==> config.mk <==
export PLATFORM = ihp-sg13g2
export DESIGN_NAME = lsu_byte_seq
export DESIGN_NICKNAME = d
export VERILOG_FILES = /design/src/rtl/lsu_pkg.sv /design/src/rtl/lsu_extend.sv /design/src/rtl/lsu_byte_seq.sv
export SDC_FILE = /design/constraint.sdc
export NUM_CORES = 1
export LEC_CHECK = 0
export BUFFER_PORTS_ARGS = -buffer_cell sg13g2_buf_2
export CORE_ASPECT_RATIO = 1.4
export CORE_UTILIZATION = 62
export CTS_BUF_LIST = sg13g2_buf_8
export CTS_CLUSTER_DIAMETER = 80
export DETAILED_ROUTE_END_ITERATION = 8
export GPL_TIMING_DRIVEN = 0
export HOLD_SLACK_MARGIN = 0.1
export PLACE_DENSITY = 0.9
export SLEW_MARGIN = 20
export SYNTH_ARGS = -nofsm -noshare
export SYNTH_HDL_FRONTEND = slang
export SYNTH_SLANG_ARGS = --single-unit
==> constraint.sdc <==
create_clock -name clk -period 2.45 [get_ports clk]
set_clock_uncertainty 0.05 [all_clocks]
set_input_delay 0.49 -clock clk [delete_from_list [all_inputs] [get_ports clk]]
set_output_delay 0.49 -clock clk [all_outputs]
set_load 0.01 [all_outputs]
==> src/rtl/lsu_pkg.sv <==
// Shared encodings for the byte-serial load/store sequencer and its helpers.
package lsu_pkg;

  localparam logic [1:0] SZ_BYTE    = 2'd0;
  localparam logic [1:0] SZ_HALF    = 2'd1;
  localparam logic [1:0] SZ_WORD    = 2'd2;
  localparam logic [1:0] SZ_ILLEGAL = 2'd3;

  typedef enum logic [2:0] {
    ST_IDLE  = 3'd0,
    ST_READ  = 3'd1,
    ST_DRAIN = 3'd2,
    ST_WRITE = 3'd3,
    ST_ERR   = 3'd4
  } state_e;

  function automatic logic [2:0] size_bytes(input logic [1:0] size);
    case (size)
      SZ_BYTE: return 3'd1;
      SZ_HALF: return 3'd2;
      SZ_WORD: return 3'd4;
      default: return 3'd0;
    endcase
  endfunction

  // Index of the final byte of an access; only meaningful for legal sizes.
  function automatic logic [1:0] last_idx(input logic [1:0] size);
    logic [2:0] n;
    n = size_bytes(size) - 3'd1;
    return n[1:0];
  endfunction

endpackage

==> src/rtl/lsu_extend.sv <==
// Zero/sign extension of a right-justified byte, halfword or word load value.
module lsu_extend
  import lsu_pkg::*;
(
  input  logic [31:0] acc_i,
  input  logic [1:0]  size_i,
  input  logic        signed_i,
  output logic [31:0] result_o
);

  // NOTE: every output of a combinational block gets a default first so no latch is inferred.
  always_comb begin
    result_o = acc_i;
    case (size_i)
      SZ_BYTE: result_o = {{24{signed_i & acc_i[7]}}, acc_i[7:0]};
      SZ_HALF: result_o = {{16{signed_i & acc_i[15]}}, acc_i[15:0]};
      default: ;
    endcase
  end

endmodule

==> src/rtl/lsu_byte_seq.sv <==
// Serialises byte/half/word loads and stores onto a byte-wide, registered-read
// SRAM port (big-endian), assembling and extending load results.
module lsu_byte_seq
  import lsu_pkg::*;
#(
  parameter int ADDR_W = 8
) (
  input  logic              clk,
  input  logic              rst,
  input  logic              req_valid,
  output logic              req_ready,
  input  logic              req_we,
  input  logic [1:0]        req_size,
  input  logic              req_signed,
  input  logic [ADDR_W-1:0] req_addr,
  input  logic [31:0]       req_wdata,
  output logic              resp_valid,
  output logic [31:0]       resp_rdata,
  output logic              resp_err,
  output logic [ADDR_W-1:0] mem_addr,
  output logic [7:0]        mem_w,
  output logic              mem_w_en,
  input  logic [7:0]        mem_r
);

  state_e            state_q;
  logic [1:0]        k_q;
  logic [ADDR_W-1:0] base_q;
  logic [1:0]        size_q;
  logic              signed_q;
  logic [31:0]       wdata_q;
  logic [23:0]       acc_q;
  logic [ADDR_W-1:0] mem_addr_q;
  logic [7:0]        mem_w_q;
  logic              mem_w_en_q;
  logic              resp_valid_q;
  logic              resp_err_q;
  logic [31:0]       resp_rdata_q;

  logic [31:0]       acc_d;
  logic [31:0]       wdata_just;
  logic [31:0]       ext_result;

  // Read data is always one cycle behind the address, so the accumulator
  // takes mem_r as the next least-significant byte.
  assign acc_d = {acc_q, mem_r};

  // Store data is left-justified once so each write simply takes the top byte.
  always_comb begin
    wdata_just = req_wdata;
    case (req_size)
      SZ_BYTE: wdata_just = {req_wdata[7:0], 24'h0};
      SZ_HALF: wdata_just = {req_wdata[15:0], 16'h0};
      default: ;
    endcase
  end

  lsu_extend u_extend (
    .acc_i    (acc_d),
    .size_i   (size_q),
    .signed_i (signed_q),
    .result_o (ext_result)
  );

  // NOTE: sequential state uses non-blocking assignments so every register sees pre-edge values.
  always_ff @(posedge clk) begin
    if (rst) begin
      state_q      <= ST_IDLE;
      k_q          <= 2'd0;
      base_q       <= '0;
      size_q       <= SZ_BYTE;
      signed_q     <= 1'b0;
      wdata_q      <= 32'h0;
      acc_q        <= 24'h0;
      mem_addr_q   <= '0;
      mem_w_q      <= 8'h0;
      mem_w_en_q   <= 1'b0;
      resp_valid_q <= 1'b0;
      resp_err_q   <= 1'b0;
      resp_rdata_q <= 32'h0;
    end else begin
      resp_valid_q <= 1'b0;
      resp_err_q   <= 1'b0;
      case (state_q)
        ST_IDLE: begin
          if (req_valid) begin
            base_q   <= req_addr;
            size_q   <= req_size;
            signed_q <= req_signed;
            k_q      <= 2'd0;
            acc_q    <= 24'h0;
            if (req_size == SZ_ILLEGAL) begin
              state_q <= ST_ERR;
            end else if (req_we) begin
              state_q    <= ST_WRITE;
              mem_w_en_q <= 1'b1;
              mem_addr_q <= req_addr;
              mem_w_q    <= wdata_just[31:24];
              wdata_q    <= {wdata_just[23:0], 8'h0};
            end else begin
              state_q    <= ST_READ;
              mem_addr_q <= req_addr;
            end
          end
        end

        ST_READ: begin
          if (k_q != 2'd0) acc_q <= acc_d[23:0];
          if (k_q == last_idx(size_q)) begin
            state_q    <= ST_DRAIN;
            mem_addr_q <= '0;
          end else begin
            k_q        <= k_q + 2'd1;
            mem_addr_q <= base_q + ADDR_W'(k_q + 2'd1);
          end
        end

        ST_DRAIN: begin
          acc_q        <= acc_d[23:0];
          k_q          <= 2'd0;
          resp_rdata_q <= ext_result;
          resp_valid_q <= 1'b1;
          state_q      <= ST_IDLE;
        end

        ST_WRITE: begin
          if (k_q == last_idx(size_q)) begin
            state_q      <= ST_IDLE;
            k_q          <= 2'd0;
            mem_w_en_q   <= 1'b0;
            mem_addr_q   <= '0;
            mem_w_q      <= 8'h0;
            resp_valid_q <= 1'b1;
            resp_rdata_q <= 32'h0;
          end else begin
            k_q        <= k_q + 2'd1;
            mem_addr_q <= base_q + ADDR_W'(k_q + 2'd1);
            mem_w_q    <= wdata_q[31:24];
            wdata_q    <= {wdata_q[23:0], 8'h0};
          end
        end

        ST_ERR: begin
          state_q      <= ST_IDLE;
          resp_valid_q <= 1'b1;
          resp_err_q   <= 1'b1;
          resp_rdata_q <= 32'h0;
        end

        default: state_q <= ST_IDLE;
      endcase
    end
  end

  // A reset arriving mid-store must also suppress the write already on the
  // port in that cycle, so the enable is masked by rst directly.
  assign mem_w_en   = mem_w_en_q & ~rst;
  assign mem_addr   = mem_addr_q;
  assign mem_w      = mem_w_q;
  assign req_ready  = (state_q == ST_IDLE);
  assign resp_valid = resp_valid_q;
  assign resp_err   = resp_err_q;
  assign resp_rdata = resp_rdata_q;

endmodule

==> ihp-sg13g2_excerpts/config.mk <==
# Some lines of ihp-sg13g2/config.mk
# A value set with ?= is a default, which the design's own settings replace.
export DONT_USE_CELLS += \
sg13g2_lgcp_1 \
sg13g2_sighold \
sg13g2_slgcp_1 \
sg13g2_dfrbp_2
export IO_PLACER_V ?= Metal2
export IO_PLACER_H ?= Metal3
export CORE_MARGIN ?= 17.5
export PLACE_DENSITY ?= 0.65
export MIN_ROUTING_LAYER    ?= Metal2
export MAX_ROUTING_LAYER    ?= Metal5
==> ihp-sg13g2_excerpts/tech.lef <==
# Some lines of ihp-sg13g2/lef/sg13g2_tech.lef
LAYER Metal1
  TYPE ROUTING ;
  DIRECTION HORIZONTAL ;
  PITCH 0.42 ;
  WIDTH 0.16 ;
END Metal1
LAYER Metal2
  TYPE ROUTING ;
  DIRECTION VERTICAL ;
  PITCH 0.48 ;
  WIDTH 0.20 ;
END Metal2
LAYER Metal3
  TYPE ROUTING ;
  DIRECTION HORIZONTAL ;
  PITCH 0.42 ;
  WIDTH 0.20 ;
END Metal3
LAYER Metal4
  TYPE ROUTING ;
  DIRECTION VERTICAL ;
  PITCH 0.48 ;
  WIDTH 0.20 ;
END Metal4
LAYER Metal5
  TYPE ROUTING ;
  DIRECTION HORIZONTAL ;
  PITCH 0.42 ;
  WIDTH 0.20 ;
END Metal5
# Some lines of ihp-sg13g2/lef/sg13g2_stdcell.lef
SITE CoreSite
  CLASS CORE ;
  SIZE 0.48 BY 3.78 ;
END CoreSite
==> ihp-sg13g2_excerpts/setRC.tcl <==
# Some lines of ihp-sg13g2/setRC.tcl
# Resistance in kohm and capacitance in pF, per um of wire. Final timing uses extracted values instead.
set_layer_rc -layer Metal2 -resistance 2.53519E-03 -capacitance 1.69121E-04
set_layer_rc -layer Metal3 -resistance 1.54329E-03 -capacitance 1.82832E-04
set_layer_rc -layer Metal4 -resistance 6.31424E-04 -capacitance 1.66454E-04
set_layer_rc -layer Metal5 -resistance 6.84051E-04 -capacitance 8.57431E-05
set_wire_rc -signal -resistance 2.07259E-03 -capacitance 1.73072E-04
set_wire_rc -clock -resistance 2.48603E-03 -capacitance 1.44812E-04
==> ihp-sg13g2_excerpts/cells.lib <==
/* Excerpt of the cell library that the flow read, with its values unchanged. Cells: for some kinds
   of gate, the type with the most instances after synthesis. Some cells of the worst setup path
   after layout are included. Some of that path's arcs have their delay table, with only the index
   points near the path's slews and loads. Everything else is left out. */
/* ihp-sg13g2/lib/sg13g2_stdcell_typ_1p20V_25C.lib */
library (sg13g2_stdcell_typ_1p20V_25C) {
  delay_model : table_lookup;
  capacitive_load_unit (1,pf);
  leakage_power_unit : "1pW";
  time_unit : "1ns";
  voltage_unit : "1V";
  input_threshold_pct_fall : 50;
  input_threshold_pct_rise : 50;
  nom_temperature : 25;
  nom_voltage : 1.2;
  output_threshold_pct_fall : 50;
  output_threshold_pct_rise : 50;
  slew_lower_threshold_pct_fall : 20;
  slew_lower_threshold_pct_rise : 20;
  slew_upper_threshold_pct_fall : 80;
  slew_upper_threshold_pct_rise : 80;
  operating_conditions (sg13g2_stdcell_typ_1p20V_25C) {
    process : 1;
    temperature : 25;
    voltage : 1.2;
  }
  lu_table_template (TIMING_DELAY_7x7ds1) {
    variable_1 : input_net_transition;
    variable_2 : total_output_net_capacitance;
  }
  cell (sg13g2_a21oi_1) {
    area : 9.072;
    cell_leakage_power : 114.477;
    pin (Y) {
      direction : "output";
      function : "!((A1*A2)+B1)";
    }
    pin (A1) {
      direction : "input";
      capacitance : 0.00301392;
    }
    pin (A2) {
      direction : "input";
      capacitance : 0.00304949;
    }
    pin (B1) {
      direction : "input";
      capacitance : 0.00287829;
    }
  }
  cell (sg13g2_a21oi_2) {
    area : 14.5152;
    pin (Y) {
      direction : "output";
      function : "!((A1*A2)+B1)";
      timing () {
        related_pin : "A2";
        timing_sense : negative_unate;
        timing_type : combinational;
        cell_fall (TIMING_DELAY_7x7ds1) {
          index_1 ("0.174, 0.3294");
          index_2 ("0.001, 0.0468, 0.078");
          values ( \
            "0.0866366, 0.20758, 0.274904", \
            "0.11129, 0.26087, 0.336004" \
          );
        }
      }
    }
    pin (A1) {
      direction : "input";
      capacitance : 0.00581304;
    }
    pin (A2) {
      direction : "input";
      capacitance : 0.00608028;
    }
    pin (B1) {
      direction : "input";
      capacitance : 0.00564011;
    }
  }
  cell (sg13g2_buf_1) {
    area : 7.2576;
    pin (X) {
      direction : "output";
      function : "A";
      timing () {
        related_pin : "A";
        timing_sense : positive_unate;
        timing_type : combinational;
        cell_fall (TIMING_DELAY_7x7ds1) {
          index_1 ("0.0186, 0.0966, 0.174");
          index_2 ("0.0234, 0.039, 0.0648, 0.108");
          values ( \
            "0.107891, 0.142774, 0.200168, 0.296146", \
            "0.142136, 0.177085, 0.234525, 0.330515", \
            "0.163464, 0.198522, 0.256115, 0.352066" \
          );
        }
      }
    }
    pin (A) {
      direction : "input";
      capacitance : 0.00226339;
    }
  }
  cell (sg13g2_dfrbpq_1) {
    area : 48.9888;
    cell_leakage_power : 510.516;
    pin (Q) {
      direction : "output";
      function : "IQ";
      timing () {
        related_pin : "CLK";
        timing_sense : non_unate;
        timing_type : rising_edge;
        cell_rise (TIMING_DELAY_7x7ds1) {
          index_1 ("0.0186, 0.0966");
          index_2 ("0.001, 0.0234, 0.039");
          values ( \
            "0.156312, 0.221556, 0.264872", \
            "0.193883, 0.259702, 0.303134" \
          );
        }
      }
    }
    pin (CLK) {
      direction : "input";
      capacitance : 0.00276968;
    }
    pin (D) {
      direction : "input";
      capacitance : 0.00141962;
    }
    pin (RESET_B) {
      direction : "input";
      capacitance : 0.00508666;
    }
    ff (IQ,IQN) {
      clear : "RESET_B'";
      clocked_on : "CLK";
      next_state : "D";
    }
  }
  cell (sg13g2_nand2_1) {
    area : 7.2576;
    cell_leakage_power : 81.2456;
    pin (Y) {
      direction : "output";
      function : "!(A*B)";
    }
    pin (A) {
      direction : "input";
      capacitance : 0.00288593;
    }
    pin (B) {
      direction : "input";
      capacitance : 0.00297812;
    }
  }
  cell (sg13g2_nor2_2) {
    area : 10.8864;
    pin (Y) {
      direction : "output";
      function : "!(A+B)";
      timing () {
        related_pin : "B";
        timing_sense : negative_unate;
        timing_type : combinational;
        cell_rise (TIMING_DELAY_7x7ds1) {
          index_1 ("0.0186, 0.0966, 0.174");
          index_2 ("0.039, 0.0648");
          values ( \
            "0.144975, 0.219761", \
            "0.179925, 0.255235", \
            "0.212425, 0.289809" \
          );
        }
      }
    }
    pin (A) {
      direction : "input";
      capacitance : 0.00580332;
    }
    pin (B) {
      direction : "input";
      capacitance : 0.00560432;
    }
  }
  cell (sg13g2_o21ai_1) {
    area : 9.072;
    pin (Y) {
      direction : "output";
      function : "!((A1+A2)*B1)";
      timing () {
        related_pin : "A1";
        timing_sense : negative_unate;
        timing_type : combinational;
        cell_fall (TIMING_DELAY_7x7ds1) {
          index_1 ("0.0966, 0.174, 0.3294");
          index_2 ("0.001, 0.0234");
          values ( \
            "0.0732122, 0.176555", \
            "0.089886, 0.206298", \
            "0.11147, 0.254549" \
          );
        }
      }
    }
    pin (A1) {
      direction : "input";
      capacitance : 0.00337155;
    }
    pin (A2) {
      direction : "input";
      capacitance : 0.0033406;
    }
    pin (B1) {
      direction : "input";
      capacitance : 0.00320963;
    }
  }
}
## Word-level counts from Yosys, hierarchy flattened

Cells that the tools add are included.

| operators by class | value |
|---|---|
| add/subtract/negate cells | 5 |
| eq/ne operators | 18 |
| mux-type cells | 45 |
| bitwise operators | 4 |
| reduce and logical (&&, ||, !) cells | 19 |

Operator list:

| operator | number |
|---|---|
| 32-bit one-hot mux with 2 select lines | 3 |
| 32-bit two-way mux | 5 |
| 32-bit one-hot mux with 3 select lines | 1 |
| 24-bit one-hot mux with 3 select lines | 1 |
| 8-bit two-way mux | 8 |
| 24-bit two-way mux | 2 |
| 8-bit one-hot mux with 3 select lines | 1 |
| 2-bit two-way mux | 8 |
| 8-bit one-hot mux with 2 select lines | 1 |
| 2-bit != test (second input constant) | 7 |
| 3-bit two-way mux | 4 |
| 3-bit AND reduction | 4 |
| 5-bit AND reduction | 2 |
| 3-bit one-hot mux with 3 select lines | 1 |
| 3-bit nonzero test | 3 |
| 8-bit by 3-bit adder with 8-bit output | 1 |
| 2-bit one-hot mux with 4 select lines | 1 |
| 3-bit by 2-bit equality test with 1-bit output (second input constant) | 2 |
| 1-bit two-way mux | 6 |
| 2-bit one-hot mux with 3 select lines | 1 |
| 2-bit by 1-bit equality test with 1-bit output (second input constant) | 2 |
| 2-bit equality test | 2 |
| 2-bit equality test (second input constant) | 2 |
| 2-bit zero test | 2 |
| 15 further kinds | 21 |

| word-level totals | value |
|---|---|
| flip-flop bits (word level) | 123 |
| input bits | 55 |
| output and inout port bits | 52 |
| logic and storage cells | 104 |

## Longest topological paths before layout

| logic depth | value |
|---|---|
| word-level depth | 8 |
| gate-level depth with buffers | 8 |
| mapped depth without buffers | 5 |

## By module

Synthesis repeated with hierarchy kept, for this count alone.

| unflattened totals | value |
|---|---|
| cells, all modules | 711 |
| area total of the unflattened synthesis | 11163.5 sq um |

Modules (own cells, without submodules):

| module | instances | cells each | area an instance (sq um) | seq. area each (sq um) |
|---|---|---|---|---|
| lsu_byte_seq | 1 | 654 | 10481.3 | 5633.7 |
| lsu_extend | 1 | 57 | 682.2 | 0.0 |

## Worst setup path after synthesis

OpenSTA, ideal clock, no wires.

| timing | value |
|---|---|
| path type | input-to-reg |
| start | in req_size[0] |
| end | reg mem_w_q[5], in the netlist mem_w[5] |
| library setup time | 124 ps |
| arrival | 1224 ps |
| path slack | 1053 ps |
| stages | 8 |
| path buffers | 3 |
| cell sequence | buf_2 -> nand2_1 -> nand3_1 -> o21ai_1 -> buf_2 -> buf_4 -> o21ai_1 -> a21oi_1 |

| between the ends | value |
|---|---|
| word-level cells in the longest chain between the ends | 6 |
| elaborated cells between the ends (all ways) | 10 |
| classes of those cells | 3 x eq/ne; 5 x mux; 2 x reduce/logical |

RTL lines:

| item | line | RTL |
|---|---|---|
| from (decl) | lsu_byte_seq.sv:13 | `input logic [1:0] req_size,` |
| 2-bit by 1-bit equality test with 1-bit output or 2-bit zero test (tied branches) | lsu_byte_seq.sv:51 | `case (req_size)` |
| 32-bit one-hot mux with 2 select lines | lsu_byte_seq.sv:51 |  |
| 8-bit two-way mux | lsu_byte_seq.sv:94 | `end else if (req_we) begin` |
| 8-bit two-way mux | lsu_byte_seq.sv:92 | `if (req_size == SZ_ILLEGAL) begin` |
| 8-bit two-way mux | lsu_byte_seq.sv:86 | `if (req_valid) begin` |
| 8-bit one-hot mux with 2 select lines | lsu_byte_seq.sv:84 | `case (state_q)` |
| to (signal assigned) | lsu_byte_seq.sv:98 | `mem_w_q <= wdata_just[31:24];` |
| to (signal assigned) | lsu_byte_seq.sv:138 | `mem_w_q <= wdata_q[31:24];` |
| to (decl) | lsu_byte_seq.sv:34 | `logic [7:0] mem_w_q;` |

Several ways; a longest one is shown, not always the timed one. The select of a mux whose other input is x is not followed.
A chain may end at the register's enable or synchronous reset.

## Final worst setup path

| timing | value |
|---|---|
| start | reg state_q[0] |
| end | reg wdata_q[11] |

| between the ends | value |
|---|---|
| word-level cells in the longest chain between the ends | 3 |
| elaborated cells between the ends (all ways) | 9 |
| classes of those cells | 5 x eq/ne; 1 x mux; 3 x reduce/logical |

RTL lines:

| item | line | RTL |
|---|---|---|
| from (decl) | lsu_byte_seq.sv:26 | `state_e state_q;` |
| from (signal assigned) | lsu_byte_seq.sv:68 | `state_q <= ST_IDLE;` |
| from (signal assigned) | lsu_byte_seq.sv:93 | `state_q <= ST_ERR;` |
| from (signal assigned) | lsu_byte_seq.sv:95 | `state_q <= ST_WRITE;` |
| 3-bit by 2-bit equality test with 1-bit output or 3-bit zero test (tied branches) | lsu_byte_seq.sv:84 |  |
| 2-bit != test (no source line) (tied with other cells) | -- |  |
| 5-bit AND reduction (no source line) | -- |  |
| to (signal assigned) | lsu_byte_seq.sv:99 | `wdata_q <= {wdata_just[23:0], 8'h0};` |
| to (signal assigned) | lsu_byte_seq.sv:139 | `wdata_q <= {wdata_q[23:0], 8'h0};` |
| to (decl) | lsu_byte_seq.sv:31 | `logic [31:0] wdata_q;` |

Several ways; a longest one is shown, not always the timed one.

## Cells and area after synthesis, for the excerpt's cell types

Cells by type:

| cell type | number | total area (sq um) |
|---|---|---|
| a21oi_1 | 123 | 1115.9 |
| dfrbpq_1 | 115 | 5633.7 |
| nand2_1 | 102 | 740.3 |
| o21ai_1 | 53 | 480.8 |
| buf_1 | 48 | 348.4 |
| a21oi_2 | 1 | 14.5 |
| nor2_2 | 1 | 10.9 |
| types not in the excerpt (22) | 225 | 2339.8 |
| total | 668 | 10684.2 |

## Cell delays on the worst setup path of the routed design

With extracted wires. A load is pins plus wire; the timer also models wire resistance, so a delay can differ from the table's value at that load.

| start of the path | value |
|---|---|
| path type | reg-to-reg |
| clock arrival at the launching flip-flop | 0.2964 ns |

Arc by arc:

| cell type | pins | edge in and out | wire delay to the input (ns) | input transition (ns) | fanout | output load (pF) | arc delay (ns) |
|---|---|---|---|---|---|---|---|
| dfrbpq_1 | CLK->Q | rise->rise | 0.0000 | 0.0236 | 1 | 0.0058 | 0.1728 |
| buf_4 | A->X | rise->rise | 0.0001 | 0.0345 | 3 | 0.0127 | 0.0890 |
| buf_1 | A->X | rise->rise | 0.0001 | 0.0303 | 8 | 0.0402 | 0.1671 |
| nand2b_1 | B->Y | rise->fall | 0.0007 | 0.1690 | 1 | 0.0055 | 0.0989 |
| buf_4 | A->X | fall->fall | 0.0000 | 0.0601 | 3 | 0.0116 | 0.0898 |
| buf_1 | A->X | fall->fall | 0.0001 | 0.0251 | 8 | 0.0442 | 0.1565 |
| a221oi_1 | C1->Y | fall->rise | 0.0005 | 0.1415 | 3 | 0.0164 | 0.2234 |
| a21oi_2 | A2->Y | rise->fall | 0.0002 | 0.2627 | 2 | 0.0150 | 0.1424 |
| buf_1 | A->X | fall->fall | 0.0003 | 0.0874 | 8 | 0.0503 | 0.1972 |
| nor2_2 | B->Y | fall->rise | 0.0006 | 0.1601 | 8 | 0.0449 | 0.2237 |
| o21ai_1 | A1->Y | rise->fall | 0.0011 | 0.2081 | 1 | 0.0065 | 0.1247 |

| end of the path | value |
|---|---|
| arrival | 1.9856 ns |
| data required time | 2.5660 ns |
| path slack | 0.5804 ns |

==> run metrics <==
fill cell count approximately 590; Register Area 5630 um^2; Slew @ Worst Pin 0.566 ns; worst-case clock buffer depth 3; H-tree levels 5; clock latency on the worst-skew pair 0.30 ns; count leader, synth a21oi_1; crit-path max FO 8; Synth Register Bits 115; Design Power 0.00545 W; CTS clock-pin slew for the worst setup and hold paths 0.02 ns; share of layout cells above drive strength 1 0.172; total number of vias 6311; RSZ-0062 raised after global routing no; Iter 0 DRT Violations 596; vias in the first global route 5982; DRC violations left 0; mapped cell area 10700 um^2; PD cells 387 nW/um^2; post-synthesis compound-gate area fraction 0.220; worst hold start wdata_q[9]; Final Wtd Congestion approximately 0.57; Post-Place Cells about 940; FMAX around 0.53 GHz; Worst R2R Path Depth 10; hold crit path type reg -> reg; Worst Hold Path EP wdata_q[9]; post-synthesis simple-gate area fraction 0.191; xor and xnor area share after synthesis 0.00815; status finished with violations; nature of the critical path endpoint flop; largest cells by area after synthesis dfrbpq_1, a21oi_1, nand2_1, o21ai_1, a21o_1; critical path type reg -> reg; DP HPWL about 20000 um; antenna violations before repair 0; r2r endpoint wdata_q[11]; site row count 40; final setup fails 0; switching power between 0.001 and 0.0015 W; final core occ 0.843; I/O Buffers 103; max-cap check violation count 0; area grow syn2layout 31.6%; Final Hold Vio Count 0; depth of the worst hold-timing path 2; final worst path period need 1.87 ns; Total GRT Usage 0.133; mux share of post-synthesis cell area 0; largest net degree at the start of global routing 17; wire per inst 27.0 um; Critical R2R Launch state_q[0]; Seq pwr share 0.501; first-pass GRT wire length around 42000 um; fin. max-slew vios 0; Clock Power Share 0.398; setup tns final 0 ns; post-cts resize count 0; CP arrival slightly below 2 ns; Initial DRT Pass Iterations 4; largest family of logic cells by synthesized area compound AO/OA/AOI/OAI gates; Seq/Total Area, Yosys 0.527; Synth Instances 668; Antenna Cells 0; clock sink count roughly 120; peak supply drop 5.09 mV; drt total wl 27000 um; area of the multi-input gates 4470 um^2; top cell type's share of synthesized area 0.527; Routed Antenna Nets 0; Std-Cell Core Area 16700 um^2; failing checks fanout limit; total congestion overflow 0; vias per cell 6.30; Distinct cells, synth 29; clock root cell buf_8; starting density of the core 0.640; worst relative slew slack 0.774; Leak 269 nW; post-CTS setup buffer count 0; Post-synth top cells a21oi_1, dfrbpq_1, nand2_1, o21ai_1, buf_1; Nets ~1000; pins over their fanout limit 1; die area 27800 um^2; Sw Share 0.200; Hold-fix buffers, CTS 0; combinational group share of total power 0.101; Die Ht 190 um; total CTS buffers 49; slack of the worst reg-to-reg path 0.58 ns; tap cells 0; Final period util 0.763; WP data required 2.57 ns; chip width 146 um; leading area contributor after synthesis dfrbpq_1; Ports 107; CP Launch Type flop; CTS tree built; Final Non-Filler Cells 1001; Post-Syn Area per Cell roughly 16 um^2; warnings from Yosys 1; ys flop type dfrbpq_1; Internal Power ~0.0044 W
==> per-stage QoR <==
stage               cell area (um^2)  setup WS (ns)  hold slack [ns]
finish                         14100          0.580            0.243
global placement               12400          0.857            0.233
global route                   14100          0.435            0.259
detailed placement             12800          0.525            0.236
floorplan                      11500           1.05            0.220
CTS                            14100          0.623            0.242
==> state kept, by name, indices dropped and copies added (netlist names), 2 cells and up <==
signal	cells
wdata_q	24
state_q	3
mem_addr	8
k_q	2
base_q	8
resp_rdata	32
mem_w	8
acc_q	24
size_q	2
==> cells by family after synthesis <==
family / count (synthesis)
DFF: 115
and+or+nand+nor: 236
buffers and inverters: 73
other: 1
xor gates and xnor gates: 6
AOI/OAI and AO/OA: 237
==> final cells by class <==
class                           instances  share of cell area
Buffer                                 65              0.0377
Sequential cell                       115               0.401
Timing Repair Buffer                  157              0.0943
Tie cell                              115              0.0593
Multi-Input combinational cell        479               0.318
Inverter                                8             0.00310
Clock buffer                           49              0.0822
Clock inverter                         13             0.00503
==> worst max-delay path by stage <==
stage | from | endpoint | slack, ns | cells past startpoint
4_1_cts | state_q[0] | wdata_q[11] | 0.62 | 10
3_3_place_gp | req_size[0] | mem_w[5] | 0.86 | 8
2_1_floorplan | req_size[0] | mem_w[5] | 1.05 | 8
3_5_place_dp | req_size[0] | mem_w[6] | 0.52 | 10
5_1_grt | state_q[0] | wdata_q[11] | 0.43 | 10
6_report | state_q[0] | wdata_q[11] | 0.58 | 10
==> placed cells by master (no fill, tap or decap) <==
cell type / Yosys / final
nor2_2: 1 / 1
a21oi_1: 123 / 123
nand2b_1: 2 / 2
nor3_1: 13 / 13
or3_1: 1 / 1
nor2b_1: 16 / 16
buf_1: 48 / 102
xnor2_1: 3 / 3
nand2_1: 102 / 102
buf_8: 0 / 49
a22oi_1: 20 / 20
xor2_1: 3 / 3
and3_1: 9 / 9
o21ai_1: 53 / 53
a21oi_2: 1 / 1
buf_2: 12 / 115
nand3_1: 42 / 42
nor3_2: 1 / 1
inv_1: 8 / 21
dfrbpq_1: 115 / 115
nand3b_1: 1 / 1
buf_4: 5 / 5
nor2_1: 15 / 15
or2_1: 2 / 2
and4_1: 8 / 8
tiehi: 1 / 115
a21o_1: 34 / 34
and2_1: 15 / 15
nand4_1: 8 / 8
a221oi_1: 6 / 6
==> worst max-delay path, cell delays in order (launching register included) <==
cell and delay [ns]:
dfrbpq_1 0.17, buf_4 0.09, buf_1 0.17, nand2b_1 0.10, buf_4 0.09, buf_1 0.16
a221oi_1 0.22, a21oi_2 0.14, buf_1 0.20, nor2_2 0.22, o21ai_1 0.12
==> layer usage <==
layer | track usage | wire length, um
Metal2 | 0.391 | 14700
Metal3 | 0.156 | 9330
Metal4 | 0.0203 | 2910
Metal5 | 0 | 18
==> power by group through the flow <==
stage | Clock [W] | Sequential [W] | Combinational (W)
floorplan | 0 | 0.00275 | 0.000306
global placement | 0 | 0.00274 | 0.000466
detailed placement | 0 | 0.00275 | 0.000525
CTS | 0.00217 | 0.00273 | 0.000536
global route | 0.00227 | 0.00274 | 0.000601
finish | 0.00217 | 0.00273 | 0.000551
Power figures use the tool's default switching activity.
